==> src/rtl/pulse_gen_pkg.sv <==
// Shared types and helpers for the pulse train generator.
// Holds the FSM state encoding, the default field width and the zero-length fixup.
package pulse_gen_pkg;

  localparam int unsigned DEF_CNT_W = 8;

  typedef enum logic [1:0] {
    IDLE = 2'd0,
    HIGH = 2'd1,
    LOW  = 2'd2
  } state_t;

  // A zero length would give a zero-width phase, so it is treated as one cycle.
  function automatic logic [31:0] nz_len(input logic [31:0] len);
    return (len == 32'd0) ? 32'd1 : len;
  endfunction

endpackage

==> src/rtl/pulse_phase_timer.sv <==
// Loadable down-counter that times the HIGH and LOW phases.
// The counter holds at zero, so a phase loaded with len-1 lasts exactly len cycles.
import pulse_gen_pkg::*;

module pulse_phase_timer #(
  parameter int unsigned W = DEF_CNT_W
) (
  input  logic         clk,
  input  logic         rst,
  input  logic         load,
  input  logic [W-1:0] load_val,
  output logic         zero
);

  logic [W-1:0] r_cnt;

  always_ff @(posedge clk or negedge rst) begin
    if (!rst)                r_cnt <= '0;
    else if (load)           r_cnt <= load_val;
    else if (r_cnt != '0)    r_cnt <= r_cnt - W'(1);
  end

  assign zero = (r_cnt == '0);

endmodule

==> src/rtl/pulse_train_gen.sv <==
// Pulse train generator: N pulses of H high cycles separated by L low cycles.
// All outputs come straight from flops, so every edge lands on a clock boundary.
//
//   state | meaning
//   IDLE  | waiting for start, out=0 busy=0
//   HIGH  | high phase of a pulse, out=1 busy=1
//   LOW   | gap between pulses, out=0 busy=1
import pulse_gen_pkg::*;

module pulse_train_gen #(
  parameter int unsigned CNT_W = DEF_CNT_W
) (
  input  logic             clk,
  input  logic             rst,
  input  logic             start,
  input  logic [CNT_W-1:0] num_pulses,
  input  logic [CNT_W-1:0] high_len,
  input  logic [CNT_W-1:0] low_len,
  input  logic             abort,
  output logic             out,
  output logic             busy,
  output logic             done
);

  state_t           r_state;
  state_t           w_next_state;
  logic             r_out;
  logic             r_busy;
  logic             r_done;
  logic [CNT_W-1:0] r_pulses;
  logic [CNT_W-1:0] r_hl_m1;
  logic [CNT_W-1:0] r_ll_m1;

  logic [CNT_W-1:0] w_next_pulses;
  logic             w_next_done;
  logic             w_accept;
  logic             w_load;
  logic [CNT_W-1:0] w_load_val;
  logic             w_zero;
  logic [CNT_W-1:0] w_hl_m1_in;
  logic [CNT_W-1:0] w_ll_m1_in;

  // Lengths are stored already decremented, ready to load into the timer.
  assign w_hl_m1_in = CNT_W'(nz_len(32'(high_len))) - CNT_W'(1);
  assign w_ll_m1_in = CNT_W'(nz_len(32'(low_len))) - CNT_W'(1);

  pulse_phase_timer #(.W(CNT_W)) u_phase_timer (
    .clk      (clk),
    .rst      (rst),
    .load     (w_load),
    .load_val (w_load_val),
    .zero     (w_zero)
  );

  always_comb begin
    w_next_state  = r_state;
    w_next_pulses = r_pulses;
    w_next_done   = 1'b0;
    w_accept      = 1'b0;
    w_load        = 1'b0;
    w_load_val    = r_hl_m1;
    case (r_state)
      IDLE: begin
        if (start) begin
          w_accept = 1'b1;
          if (num_pulses == '0) begin
            w_next_done = 1'b1;
          end else begin
            w_next_state  = HIGH;
            w_load        = 1'b1;
            w_load_val    = w_hl_m1_in;
            w_next_pulses = num_pulses;
          end
        end
      end
      HIGH: begin
        if (w_zero) begin
          w_next_pulses = r_pulses - CNT_W'(1);
          if (r_pulses == CNT_W'(1)) begin
            w_next_state = IDLE;
            w_next_done  = 1'b1;
          end else begin
            w_next_state = LOW;
            w_load       = 1'b1;
            w_load_val   = r_ll_m1;
          end
        end
      end
      LOW: begin
        if (w_zero) begin
          w_next_state = HIGH;
          w_load       = 1'b1;
          w_load_val   = r_hl_m1;
        end
      end
      default: w_next_state = IDLE;
    endcase
    // Abort wins over accept and over a completing train.
    if (abort) begin
      w_next_state = IDLE;
      w_next_done  = 1'b0;
      w_accept     = 1'b0;
      w_load       = 1'b0;
    end
  end

  always_ff @(posedge clk or negedge rst) begin
    if (!rst) begin
      r_state  <= IDLE;
      r_out    <= 1'b0;
      r_busy   <= 1'b0;
      r_done   <= 1'b0;
      r_pulses <= '0;
      r_hl_m1  <= '0;
      r_ll_m1  <= '0;
    end else begin
      r_state  <= w_next_state;
      r_out    <= (w_next_state == HIGH);
      r_busy   <= (w_next_state != IDLE);
      r_done   <= w_next_done;
      r_pulses <= w_next_pulses;
      if (w_accept) begin
        r_hl_m1 <= w_hl_m1_in;
        r_ll_m1 <= w_ll_m1_in;
      end
    end
  end

  assign out  = r_out;
  assign busy = r_busy;
  assign done = r_done;

endmodule

==> config.mk <==
export PLATFORM = ihp-sg13g2
export DESIGN_NAME = pulse_train_gen
export DESIGN_NICKNAME = d
export VERILOG_FILES = /design/src/rtl/pulse_gen_pkg.sv /design/src/rtl/pulse_phase_timer.sv /design/src/rtl/pulse_train_gen.sv
export SDC_FILE = /design/constraint.sdc
export NUM_CORES = 1
export LEC_CHECK = 0
export CORE_ASPECT_RATIO = 1.25
export CORE_UTILIZATION = 56
export DETAILED_ROUTE_END_ITERATION = 6
export DONT_BUFFER_PORTS = 1
export GPL_ROUTABILITY_DRIVEN = 0
export GPL_TIMING_DRIVEN = 0
export PLACE_DENSITY_LB_ADDON = 0.3
export REMOVE_ABC_BUFFERS = 1
export SETUP_SLACK_MARGIN = 0.02
export SYNTH_ARGS = -nofsm -noshare
export SYNTH_HDL_FRONTEND = slang
export SYNTH_SLANG_ARGS = --single-unit
==> constraint.sdc <==
create_clock -name clk -period 1.1 [get_ports clk]
set_input_delay 0.22 -clock clk [delete_from_list [all_inputs] [get_ports clk]]
set_output_delay 0.22 -clock clk [all_outputs]
set_load 0.02 [all_outputs]
-- Word level (Yosys, flattened, before mapping)
Index checks and enable logic that the tools add are counted.
- flip-flop bits (word level): 37
- input bits: 28
- output and inout port bits: 3
- word-level logic and storage cells: 65
- $add $sub $neg: 4
- eq/ne operators: 7
- multiplexer cells: 36
- reduce and logical (&&, ||, !) cells: 10
- operators with widths (operator ; count):
    $mux 8 ; 11
    $logic_not 8->1 ; 4
    $pmux 8 s2 ; 2
    $sub 8x1->8 const B ; 4
    $mux 1 ; 14
    $mux 2 ; 6
    $eq 8x1->1 const B ; 1
    $reduce_bool 8->1 ; 1
    $pmux 2 s3 ; 1
    $reduce_bool 2->1 ; 3
    $eq 2x1->1 const B ; 2
    $ne 2x2->1 const B ; 2
    $reduce_and 4->1 ; 1
    $pmux 1 s3 ; 1
    $eq 2x2->1 const B ; 1
    $logic_not 2->1 ; 1
    $ne 2x1->1 const B ; 1
    $pmux 1 s2 ; 1

-- Logic depth before layout (Yosys ltp)
Gate-level depths: netlist of run 1.
- word-level depth: 7
- gate-level depth with buffers: 8
- depth with buffers taken out: 5

-- Hierarchy
A second synthesis of run 1 with hierarchy kept.
- cell total of the unflattened synthesis: 254
- area total of the unflattened synthesis: 3862.3 um^2
- by module, submodules not included (module ; instances ; cells an instance ; area each (um^2) ; seq. area each (um^2)):
    pulse_train_gen ; 1 ; 208 ; 3071.3 ; 1371.7
    pulse_phase_timer ; 1 ; 46 ; 791.0 ; 391.9

-- Worst setup path before layout of run 1
No wires, ideal clock.
- path type: register -> register
- from: register u_phase_timer.r_cnt[0]
- to: register u_phase_timer.r_cnt[2]
- setup time: 0.128 ns
- data arrival time: 1.069 ns
- required time: 0.972 ns
- setup slack: -0.097 ns
- cell stages (with the launch flop): 8
- buffers on the path: 2
- period minus slack after synthesis: 1.197 ns
- cells stage by stage: dfrbpq_1 or4_1 buf_4 or2_1 buf_4 nor3_2 a22oi_1 a22oi_1
- word-level cells in the longest chain between the ends: 5
- elaborated cells on any way between the ends: 12
- classes of those cells: 1 x add/sub; 8 x mux; 3 x reduce/logical
- RTL lines (item ; line ; text):
    start, declared ; pulse_phase_timer.sv:15 ; logic [W-1:0] r_cnt;
    start signal, assigned ; pulse_phase_timer.sv:19 ; else if (load) r_cnt <= load_val;
    start signal, assigned ; pulse_phase_timer.sv:20 ; else if (r_cnt != '0) r_cnt <= r_cnt - W'(1);
    parallel branches: the longest is 5 deep, another holds $sub 8x1->8 ; -- ;
Several ways; the timed one is not identified. The select of a mux whose other input is x is not followed.
A chain may end at the register's enable or synchronous reset.

-- Worst setup path in the final report of run 1
- from: register u_phase_timer.r_cnt[1]
- to: register u_phase_timer.r_cnt[6]
Same word-level chain as after synthesis.

==> impl_metrics.json, run 1 <==
{
  "status": "complete, but fails checks",
  "violations": "negative setup slack",
  "clk_latency_ns": 0.22,
  "drtIter0Drc": 183,
  "clock-sinks": 36,
  "netlist_top_cells_area": "dfrbpq_1 (44%), o21ai_1 (7.3%), a22oi_1 (6.8%)",
  "grt_pass1_vias": 2029,
  "seq_area_frac_synth_pct": 44.19,
  "nets": 342,
  "period_needed_ns": 1.325,
  "port_buffers": 0,
  "synth-xor-area-share_pct": 1.819,
  "rows": 24,
  "startpoint_type": "flop",
  "yosysWarnings": 1,
  "ctsHtreeMaxLevel": 3,
  "cts_root_buf": "buf_4",
  "maxSlewViolCount": 0,
  "post-route-util_pct": 69.36,
  "p_int_w": 0.002849,
  "io_pins": 31,
  "vdd_ir_drop_max_uv": 6983,
  "synth_simple_gate_area_share_pct": 23.55,
  "maxCapViolCount": 0,
  "clkPwrFrac_pct": 16.8,
  "cts_tree": "built",
  "vias": 2188,
  "grt_setup_unrepaired": "true",
  "grt_first_pass_wirelength_mm": 12.85,
  "relSlewSlack_pct": 90.97,
  "dp.cells": 266,
  "synth_compound_area_share_pct": 22.03,
  "area_delta_synth_final_pct": 18.05,
  "start_util_pct": 58.76,
  "yosysTopAreaCell": "dfrbpq_1",
  "path_class": "reg -> reg",
  "fmax_ghz": 0.7546,
  "wl_metal4_um": 776,
  "swShare_pct": 21.43,
  "die_y_um": 129.4,
  "muxShareOfSynthArea_pct": 3.183,
  "grt-ovfl-total": 0,
  "grt_max_degree": 37,
  "grt_antenna_before_repair": 0,
  "chipWidth_um": 110.5,
  "fillers": 329,
  "antennaDiodeCount": 0,
  "power_frac_comb_pct": 19.5,
  "wl_metal2_mm": 4.350,
  "syn_inst": 266,
  "path_max_fanout": 8,
  "die-area_um2": 14300,
  "seqPwrFrac_pct": 63.7,
  "hold_viol": 0,
  "hold_class": "in -> reg",
  "post-dp-hpwl_mm": 5.658,
  "final_cells": 316,
  "ant_nets": 0,
  "cts.path.max_buffers": 2,
  "post-place-ws_ns": -0.5333,
  "synth.ff_latch_count": 36,
  "worst_slew_pin_slew_ns": 0.2263,
  "drc_errors": 0,
  "setup_viol": 20,
  "fin_ws_ns": -0.2253,
  "worst_ep_arrival_time_ns": 1.42,
  "wl_metal3_mm": 3.234,
  "synth_comb_area_leader": "simple AND/OR/NAND/NOR gates",
  "end_kind": "flop",
  "synth.distinct_cells": 30,
  "holdWs_ns": 0.07940,
  "synth.avg_cell_area_um2": 15.01,
  "cts_buffers": 9,
  "cts.clk_slew.worst_paths_ns": 0.04,
  "period_share_pct": 120.5,
  "powerDensity_nw_per_um2": 769.5,
  "layout-drive-gt1-share_pct": 18.04,
  "grtUsageTotal_pct": 8.273,
  "core_um2": 6793,
  "wl_per_cell_um": 26.46,
  "synth_top_area_share_pct": 44.19,
  "p_switching_w": 0.0007771,
  "syn_area_um2": 3992,
  "nWellTaps": 0,
  "tns_ns": -2.781,
  "skew_ns": 0.003932,
  "fanout_violations": 0,
  "firstDrtPassIters": 4,
  "p_leak_nw": 158.1,
  "drt-total-wl_mm": 8.361,
  "worstPathRequired_ns": 1.19,
  "viasPerCell": 6.924
}
## cell type report
type,instances,area [µm²],area share [%]
clock inverter,4,21.77,0.4621
inverter,13,70.76,1.502
sequential,36,1780,37.77
multi-input combinational,201,2119,44.97
timing repair buffer,53,589.7,12.51
clock buffer,9,130.6,2.772
## cell usage after synthesis
master	instances
dfrbpq_1	36
o21ai_1	32
a22oi_1	25
a21oi_1	22
nand2_1	21
nor2_1	18
inv_1	13
nor4_1	12
buf_1	10
nor2b_1	9
nor3_1	9
nand2b_1	8
a21o_1	7
mux2_1	7
and2_1	6
or4_1	6
buf_2	4
or2_1	4
xor2_1	4
buf_4	2
nand3b_1	2
a21oi_2	1
a221oi_1	1
nand3_1	1
nand4_1	1
nor3_2	1
nor4_2	1
or3_1	1
or4_2	1
xnor2_1	1
## kinds of logic (layout without fill, tap and decap cells)
| kind of cell | Yosys count | in the layout |
|---|---|---|
| AND/OR/NAND/NOR | 101 | 101 |
| AO/OA/AOI/OAI | 88 | 88 |
| flip-flops | 36 | 36 |
| buffers and inverters | 29 | 79 |
| multiplexers | 7 | 7 |
| XOR/XNOR | 5 | 5 |
## path summary, 6_finish.rpt
kind | from | to | slack (ns) | cells after the start
min in group asynchronous | rst | r_hl_m1[7]$_DFFE_PN0P_ | 0.10 | 0
min reg2reg | r_ll_m1[6]$_DFFE_PN0P_ | r_ll_m1[6]$_DFFE_PN0P_ | 0.28 | 2
max in group asynchronous | rst | r_pulses[7]$_DFFE_PN0P_ | 0.97 | 0
min | abort | r_state[0]$_DFF_PN0_ | 0.08 | 1
max reg2reg | u_phase_timer.r_cnt[1]$_DFFE_PN0P_ | u_phase_timer.r_cnt[6]$_DFFE_PN0P_ | -0.23 | 8
max | u_phase_timer.r_cnt[1]$_DFFE_PN0P_ | u_phase_timer.r_cnt[6]$_DFFE_PN0P_ | -0.23 | 8
## layout by cell type, fill, tap and decap left out, types with 6 or more instances in the layout
cell,netlist,final
buf_1,10,33
nand2_1,21,20
dfrbpq_2,0,9
buf_8,0,9
nand2b_1,8,8
a22oi_1,25,25
nor3_1,9,7
inv_1,13,17
a21oi_2,1,6
nor2_1,18,16
nor2b_1,9,8
nor4_1,12,8
a21oi_1,22,17
or4_1,6,6
a21o_1,7,7
buf_4,2,16
dfrbpq_1,36,27
mux2_1,7,7
o21ai_1,32,32
and2_1,6,6
## per-stage QoR
step / instance area, µm² / total power (W)
floorplan: 3854 / 0.002725
global placement: 3854 / 0.002834
detailed placement: 3970 / 0.002875
CTS: 4518 / 0.003595
global route: 4712 / 0.003802
finish: 4712 / 0.003626
## sequential cells by signal, indices dropped and copies added, names as in the netlist
signal               count
r_ll_m1                  8
r_state                  2
r_pulses                 8
r_hl_m1                  8
u_phase_timer.r_cnt      8
done                     1
busy                     1
## power by group through the flow
stage          registers [W]  clock network (W)  logic, W
6_report             0.00231           0.000609  0.000707
5_1_grt              0.00234           0.000677  0.000787
4_1_cts              0.00231           0.000625  0.000664
3_5_place_dp         0.00232                  0  0.000554
3_3_place_gp         0.00231                  0  0.000521
2_1_floorplan        0.00228                  0  0.000443
## timing repair
| item | in CTS | in global routing |
|---|---|---|
| setup buffers | 26 | 12 |
| setup endpoints to repair | 32 | 34 |
| pin swaps | 19 | 10 |
| hold buffers | 0 | 0 |
| gates resized for setup | 38 | 18 |
## critical path: stages, from the launching register on
cell and delay [ns]:
dfrbpq_2 0.18, or4_1 0.25, or2_1 0.16, buf_4 0.09, buf_8 0.07, nor3_2 0.13, buf_8 0.12, a22oi_1 0.09
a22oi_1 0.10
## routing by layer
metal	part of all wire (%)	track usage (%)	vias to the layer above
Metal3	39	11.17	108
Metal1	-	-	1091
Metal2	52	23.87	989
Metal5	0	0	-
Metal4	9.3	0	0
Note: power is estimated with default switching activity, not from simulation.
==> run 2, diff against run 1 <==
- CORE_UTILIZATION: 56 -> 60
- clock period: 1.1 -> 1.3 ns (I/O delays scaled with it)
==> run 2 against run 1 <==
The flow now finishes without violations. Non-clock buffer count decreased by 12. Flip-flop and latch count unchanged. Critical path depth decreased by 1. Sequential share of layout area increased by 1.8 points. Cell area decreased by 5.2%. Core utilization increased by 1.5 points. Hold slack improved by 0.015 ns. Via count decreased by 3.9%.
==> impl_metrics.json, run 2 (synthesis gave the netlist of run 1 again) <==
{
  "rows": 23,
  "grt-ovfl-total": 0,
  "placed_area_um2": 3963,
  "period_needed_ns": 1.295,
  "period_share_pct": 99.60,
  "cts.clk_slew.worst_paths_ns": 0.04,
  "cts.path.max_buffers": 2,
  "drc_errors": 0,
  "ctsHtreeMaxLevel": 3,
  "relSlewSlack_pct": 90.58,
  "vdd_ir_drop_max_uv": 3090,
  "layout-drive-gt1-share_pct": 11.84,
  "firstDrtPassIters": 4,
  "nWellTaps": 0,
  "crit_path_max_incr_delay_ns": 0.26,
  "wl_metal4_um": 660,
  "final_cells": 304,
  "nets": 330,
  "wl_metal3_mm": 3.138,
  "hold_viol": 0,
  "ant_nets": 0,
  "fillers": 296,
  "antennaDiodeCount": 0,
  "grt_setup_unrepaired": "true",
  "grt_first_pass_wirelength_mm": 12.20,
  "p_leak_nw": 138.9,
  "path_class": "reg -> reg",
  "status": "complete, no violations",
  "fmax_ghz": 0.7723,
  "drtIter0Drc": 172,
  "skew_ns": 0.006302,
  "cp_top_family": "simple AND/OR/NAND/NOR gates",
  "cts_root_buf": "buf_4",
  "die_y_um": 126.2,
  "maxSlewViolCount": 0,
  "power_w": 0.003050,
  "end_kind": "flop",
  "chipWidth_um": 108.0,
  "vias": 2102,
  "clock-sinks": 36,
  "cts_buffers": 9,
  "area_delta_synth_final_pct": 11.91,
  "grt_max_degree": 37,
  "powerDensity_nw_per_um2": 682.7,
  "grtUsageTotal_pct": 8.093,
  "fin_ws_ns": 0.005167,
  "hold_class": "in -> reg",
  "start_util_pct": 63.35,
  "path_buf_inv": 2,
  "stdcell_area_um2": 4467,
  "viasPerCell": 6.914,
  "path_max_fanout": 8,
  "grt_pass1_vias": 1979,
  "final_cell_mix": "dfrbpq_1 (33), o21ai_1 (32), buf_1 (29), a22oi_1 (25), a21oi_1 (22)",
  "worstPathCellList": "or4_2, or2_1, buf_8, or4_1, buf_8, a22oi_1, a22oi_1",
  "die-area_um2": 13620,
  "clk_latency_ns": 0.23,
  "wl_metal2_mm": 4.050,
  "post-place-ws_ns": -0.4606,
  "post-dp-hpwl_mm": 5.412,
  "final_common_cell": "dfrbpq_1",
  "setup_viol": 0,
  "maxCapViolCount": 0,
  "worstPathRequired_ns": 1.40,
  "regArea_um2": 1769,
  "multi_input_area_um2": 2081,
  "wl_per_cell_um": 25.92,
  "dp.cells": 265,
  "cts_tree": "built",
  "worst_slew_pin_slew_ns": 0.2361,
  "slowest_stage": "or4_2",
  "postCtsHoldBufs": 0,
  "drt-total-wl_mm": 7.880,
  "core_um2": 6301,
  "startpoint_type": "flop",
  "fanout_violations": 0,
  "port_buffers": 0,
  "worst_ep_arrival_time_ns": 1.39,
  "grt_antenna_before_repair": 0,
  "io_pins": 31
}
-- run 2: changes by cell type in the layout (fill, tap and decap cells not counted), sizes merged --
| cell | delta |
|---|---|
| buf | -12 |
-- run 2: final timing paths --
path | startpoint | endpoint | slack [ns] | cells after the start
min in group asynchronous | rst | r_hl_m1[0]$_DFFE_PN0P_ | 0.14 | 0
max reg2reg | u_phase_timer.r_cnt[4]$_DFFE_PN0P_ | u_phase_timer.r_cnt[6]$_DFFE_PN0P_ | 0.005 | 7
min reg2reg | r_ll_m1[5]$_DFFE_PN0P_ | r_ll_m1[5]$_DFFE_PN0P_ | 0.29 | 2
max | u_phase_timer.r_cnt[4]$_DFFE_PN0P_ | u_phase_timer.r_cnt[6]$_DFFE_PN0P_ | 0.005 | 7
max in group asynchronous | rst | busy$_DFF_PN0_ | 1.13 | 0
min | abort | r_state[1]$_DFF_PN0_ | 0.09 | 1
-- run 2: metrics by stage --
step	hold WS, ns	TNS (ns)	util (%)
after floorplan	0.2631	-8.739	-
after global placement	0.2722	-22.41	61.16
after detailed placement	0.2791	-6.060	62.89
after CTS	0.09183	0	67.69
after global routing	0.07683	-0.8327	70.89
final	0.09487	0	70.89
-- run 2: area by class of cell --
class	count	area share, %
clock buffers	9	2.924
clock inverters	4	0.4874
inverters	13	1.584
multi-input cells	201	46.59
flip-flops and latches	36	39.60
repair buffers	41	8.814
-- run 2: timing repair --
item	4_1_cts	5_1_grt
pin swaps	12	10
resized for setup	14	12
hold endpoints to repair	0	0
endpoints found under the setup margin	27	16
setup buffers	12	15
-- run 2: metal layers --
metal | vias up | part of all wire, % | global-route usage [%]
Metal1 | 1065 | - | -
Metal4 | 2 | 8.4 | 0.1724
Metal2 | 941 | 51 | 21.59
Metal3 | 94 | 40 | 11.61
Metal5 | - | 0.39 | 0
-- run 2: report_power, final --
part | internal (W) | total (W) | switching (W)
Sequential | 0.00184 | 0.00195 | 0.000113
Combinational | 0.000276 | 0.000564 | 0.000288
Clock | 0.000263 | 0.000535 | 0.000272
Total | 0.00238 | 0.00305 | 0.000672
==> run 3, diff against run 2 <==
==> constraint.sdc (replaced) <==
create_clock -name clk -period 1.3 [get_ports clk]
set_input_delay 0.13 -clock clk [delete_from_list [all_inputs] [get_ports clk]]
set_output_delay 0.13 -clock clk [all_outputs]
set_load 0.02 [all_outputs]
==> run 3 against run 2 <==
The run now ends with max-fanout violations unresolved. Die area unchanged. Routed wire length increased by 5.2%. Cell count increased by 3.3%. Critical path depth unchanged. Total power increased by 1.2%.
==> impl_metrics.json, run 3 (synthesis gave the netlist of run 1 again) <==
{
  "final_cells": 314,
  "powerDensity_nw_per_um2": 667.9,
  "grt-ovfl-total": 0,
  "setup_viol": 0,
  "startpoint_type": "flop",
  "grt_first_pass_wirelength_mm": 12.23,
  "wl_per_cell_um": 26.40,
  "post-place-ws_ns": -0.4606,
  "hold_viol": 0,
  "ctsHtreeMaxLevel": 3,
  "path_class": "reg -> reg",
  "p_leak_nw": 134.1,
  "die_y_um": 126.2,
  "fillers": 280,
  "post-dp-hpwl_mm": 5.412,
  "r2r-start": "u_phase_timer.r_cnt[4]$_DFFE_PN0P_",
  "cts_tree": "built",
  "nets": 340,
  "relSlewSlack_pct": 83.00,
  "drt-total-wl_mm": 8.291,
  "worst_ep_arrival_time_ns": 1.39,
  "fmax_ghz": 0.7702,
  "worstPathRequired_ns": 1.39,
  "core_um2": 6301,
  "end_kind": "flop",
  "holdWs_ns": 0.05511,
  "cts_buffers": 9,
  "port_buffers": 0,
  "r2r_cells": 7,
  "vias": 2160,
  "hold-path-endpoint": "r_ll_m1[2]$_DFFE_PN0P_",
  "grt_antenna_before_repair": 0,
  "status": "complete, but fails checks",
  "io_pins": 31,
  "min_from": "low_len[2]",
  "fanout_violations": 1,
  "ant_nets": 0,
  "violations": "max-fanout violations",
  "maxCapViolCount": 0,
  "grt_setup_unrepaired": "true",
  "area_delta_synth_final_pct": 15.73,
  "rows": 23,
  "cts.path.max_buffers": 2,
  "period_needed_ns": 1.298,
  "grtUsageTotal_pct": 8.109,
  "whs_path_depth": 2,
  "skew_ns": 0.006872,
  "antennaDiodeCount": 0,
  "nWellTaps": 0,
  "worst_slew_pin_slew_ns": 0.4263,
  "die-area_um2": 13620,
  "drtIter0Drc": 197,
  "fin_ws_ns": 0.001551,
  "hold_class": "in -> reg",
  "clk_latency_ns": 0.22,
  "maxSlewViolCount": 0,
  "final_common_cell": "dfrbpq_1",
  "grt_max_degree": 37,
  "rr_endpoint": "u_phase_timer.r_cnt[5]$_DFFE_PN0P_",
  "cts_root_buf": "buf_4",
  "layout-drive-gt1-share_pct": 11.15,
  "cts.clk_slew.worst_paths_ns": 0.04,
  "path_max_fanout": 8,
  "dp.cells": 265,
  "r2r_slack_ns": 0.002,
  "firstDrtPassIters": 4,
  "drc_errors": 0,
  "viasPerCell": 6.879,
  "start_util_pct": 63.35,
  "clock-sinks": 36,
  "period_share_pct": 99.88,
  "vdd_ir_drop_max_uv": 3087,
  "grt_pass1_vias": 1990,
  "power_w": 0.003086,
  "final_cell_mix": "dfrbpq_1 (33), o21ai_1 (32), buf_1 (29), a22oi_1 (25), a21oi_1 (22)",
  "chipWidth_um": 108.0
}
-- run 3: repair_timing --
action | in CTS | in global routing
pin swaps | 12 | 10
setup buffers | 12 | 15
hold endpoints to repair | 2 | 10
endpoints found under the setup margin | 27 | 16
resized for setup | 14 | 11
hold buffers | 1 | 9
-- run 3: cell type report --
cell class | count | area (µm²) | share of cell area [%]
Multi-Input combinational cell | 201 | 2070 | 44.82
Clock buffer | 9 | 130.6 | 2.828
Timing Repair Buffer | 51 | 557.0 | 12.06
Sequential cell | 36 | 1769 | 38.30
Inverter | 13 | 70.76 | 1.532
Clock inverter | 4 | 21.77 | 0.4713
-- run 3: worst max-delay path: stages (launching register included) --
cell	delay [ns]
dfrbpq_2	0.19
or4_2	0.26
or2_1	0.15
buf_8	0.09
or4_1	0.22
buf_8	0.10
a22oi_1	0.10
a22oi_1	0.07
-- run 3: worst max-delay path by stage --
stage	from	endpoint	slack [ns]	depth (start not counted)
floorplan	r_state[0]$_DFF_PN0_	u_phase_timer.r_cnt[2]$_DFFE_PN0P_	-0.56	4
global placement	r_state[0]$_DFF_PN0_	u_phase_timer.r_cnt[2]$_DFFE_PN0P_	-1.08	4
detailed placement	r_state[0]$_DFF_PN0_	u_phase_timer.r_cnt[1]$_DFFE_PN0P_	-0.46	6
CTS	r_state[1]$_DFF_PN0_	u_phase_timer.r_cnt[1]$_DFFE_PN0P_	0.02	7
global route	u_phase_timer.r_cnt[3]$_DFFE_PN0P_	u_phase_timer.r_cnt[4]$_DFFE_PN0P_	-0.09	7
finish	u_phase_timer.r_cnt[4]$_DFFE_PN0P_	u_phase_timer.r_cnt[5]$_DFFE_PN0P_	0.002	7
-- run 3: metrics by stage --
stage / setup TNS (ns) / utilization [%] / area, µm²
final: 0 / 73.31 / 4619
after global routing: -0.7823 / 73.31 / 4619
after CTS: 0 / 67.95 / 4282
after detailed placement: -5.431 / 62.89 / 3963
after global placement: -22.13 / 61.16 / 3854
after floorplan: -8.554 / - / 3854
-- run 3: power breakdown --
part / switching, W / internal, W
Clock: 0.000273 / 0.000263
Sequential: 0.000113 / 0.00184
Combinational: 0.000307 / 0.000292
-- run 3: metal layers --
metal	vias up	wire length [µm]	share of wire, %	GRT usage, %
Metal2	966	4364	53	21.55
Metal1	1083	-	-	-
Metal5	-	30	0.36	0
Metal3	109	3266	39	11.69
Metal4	2	630	7.6	0.1724
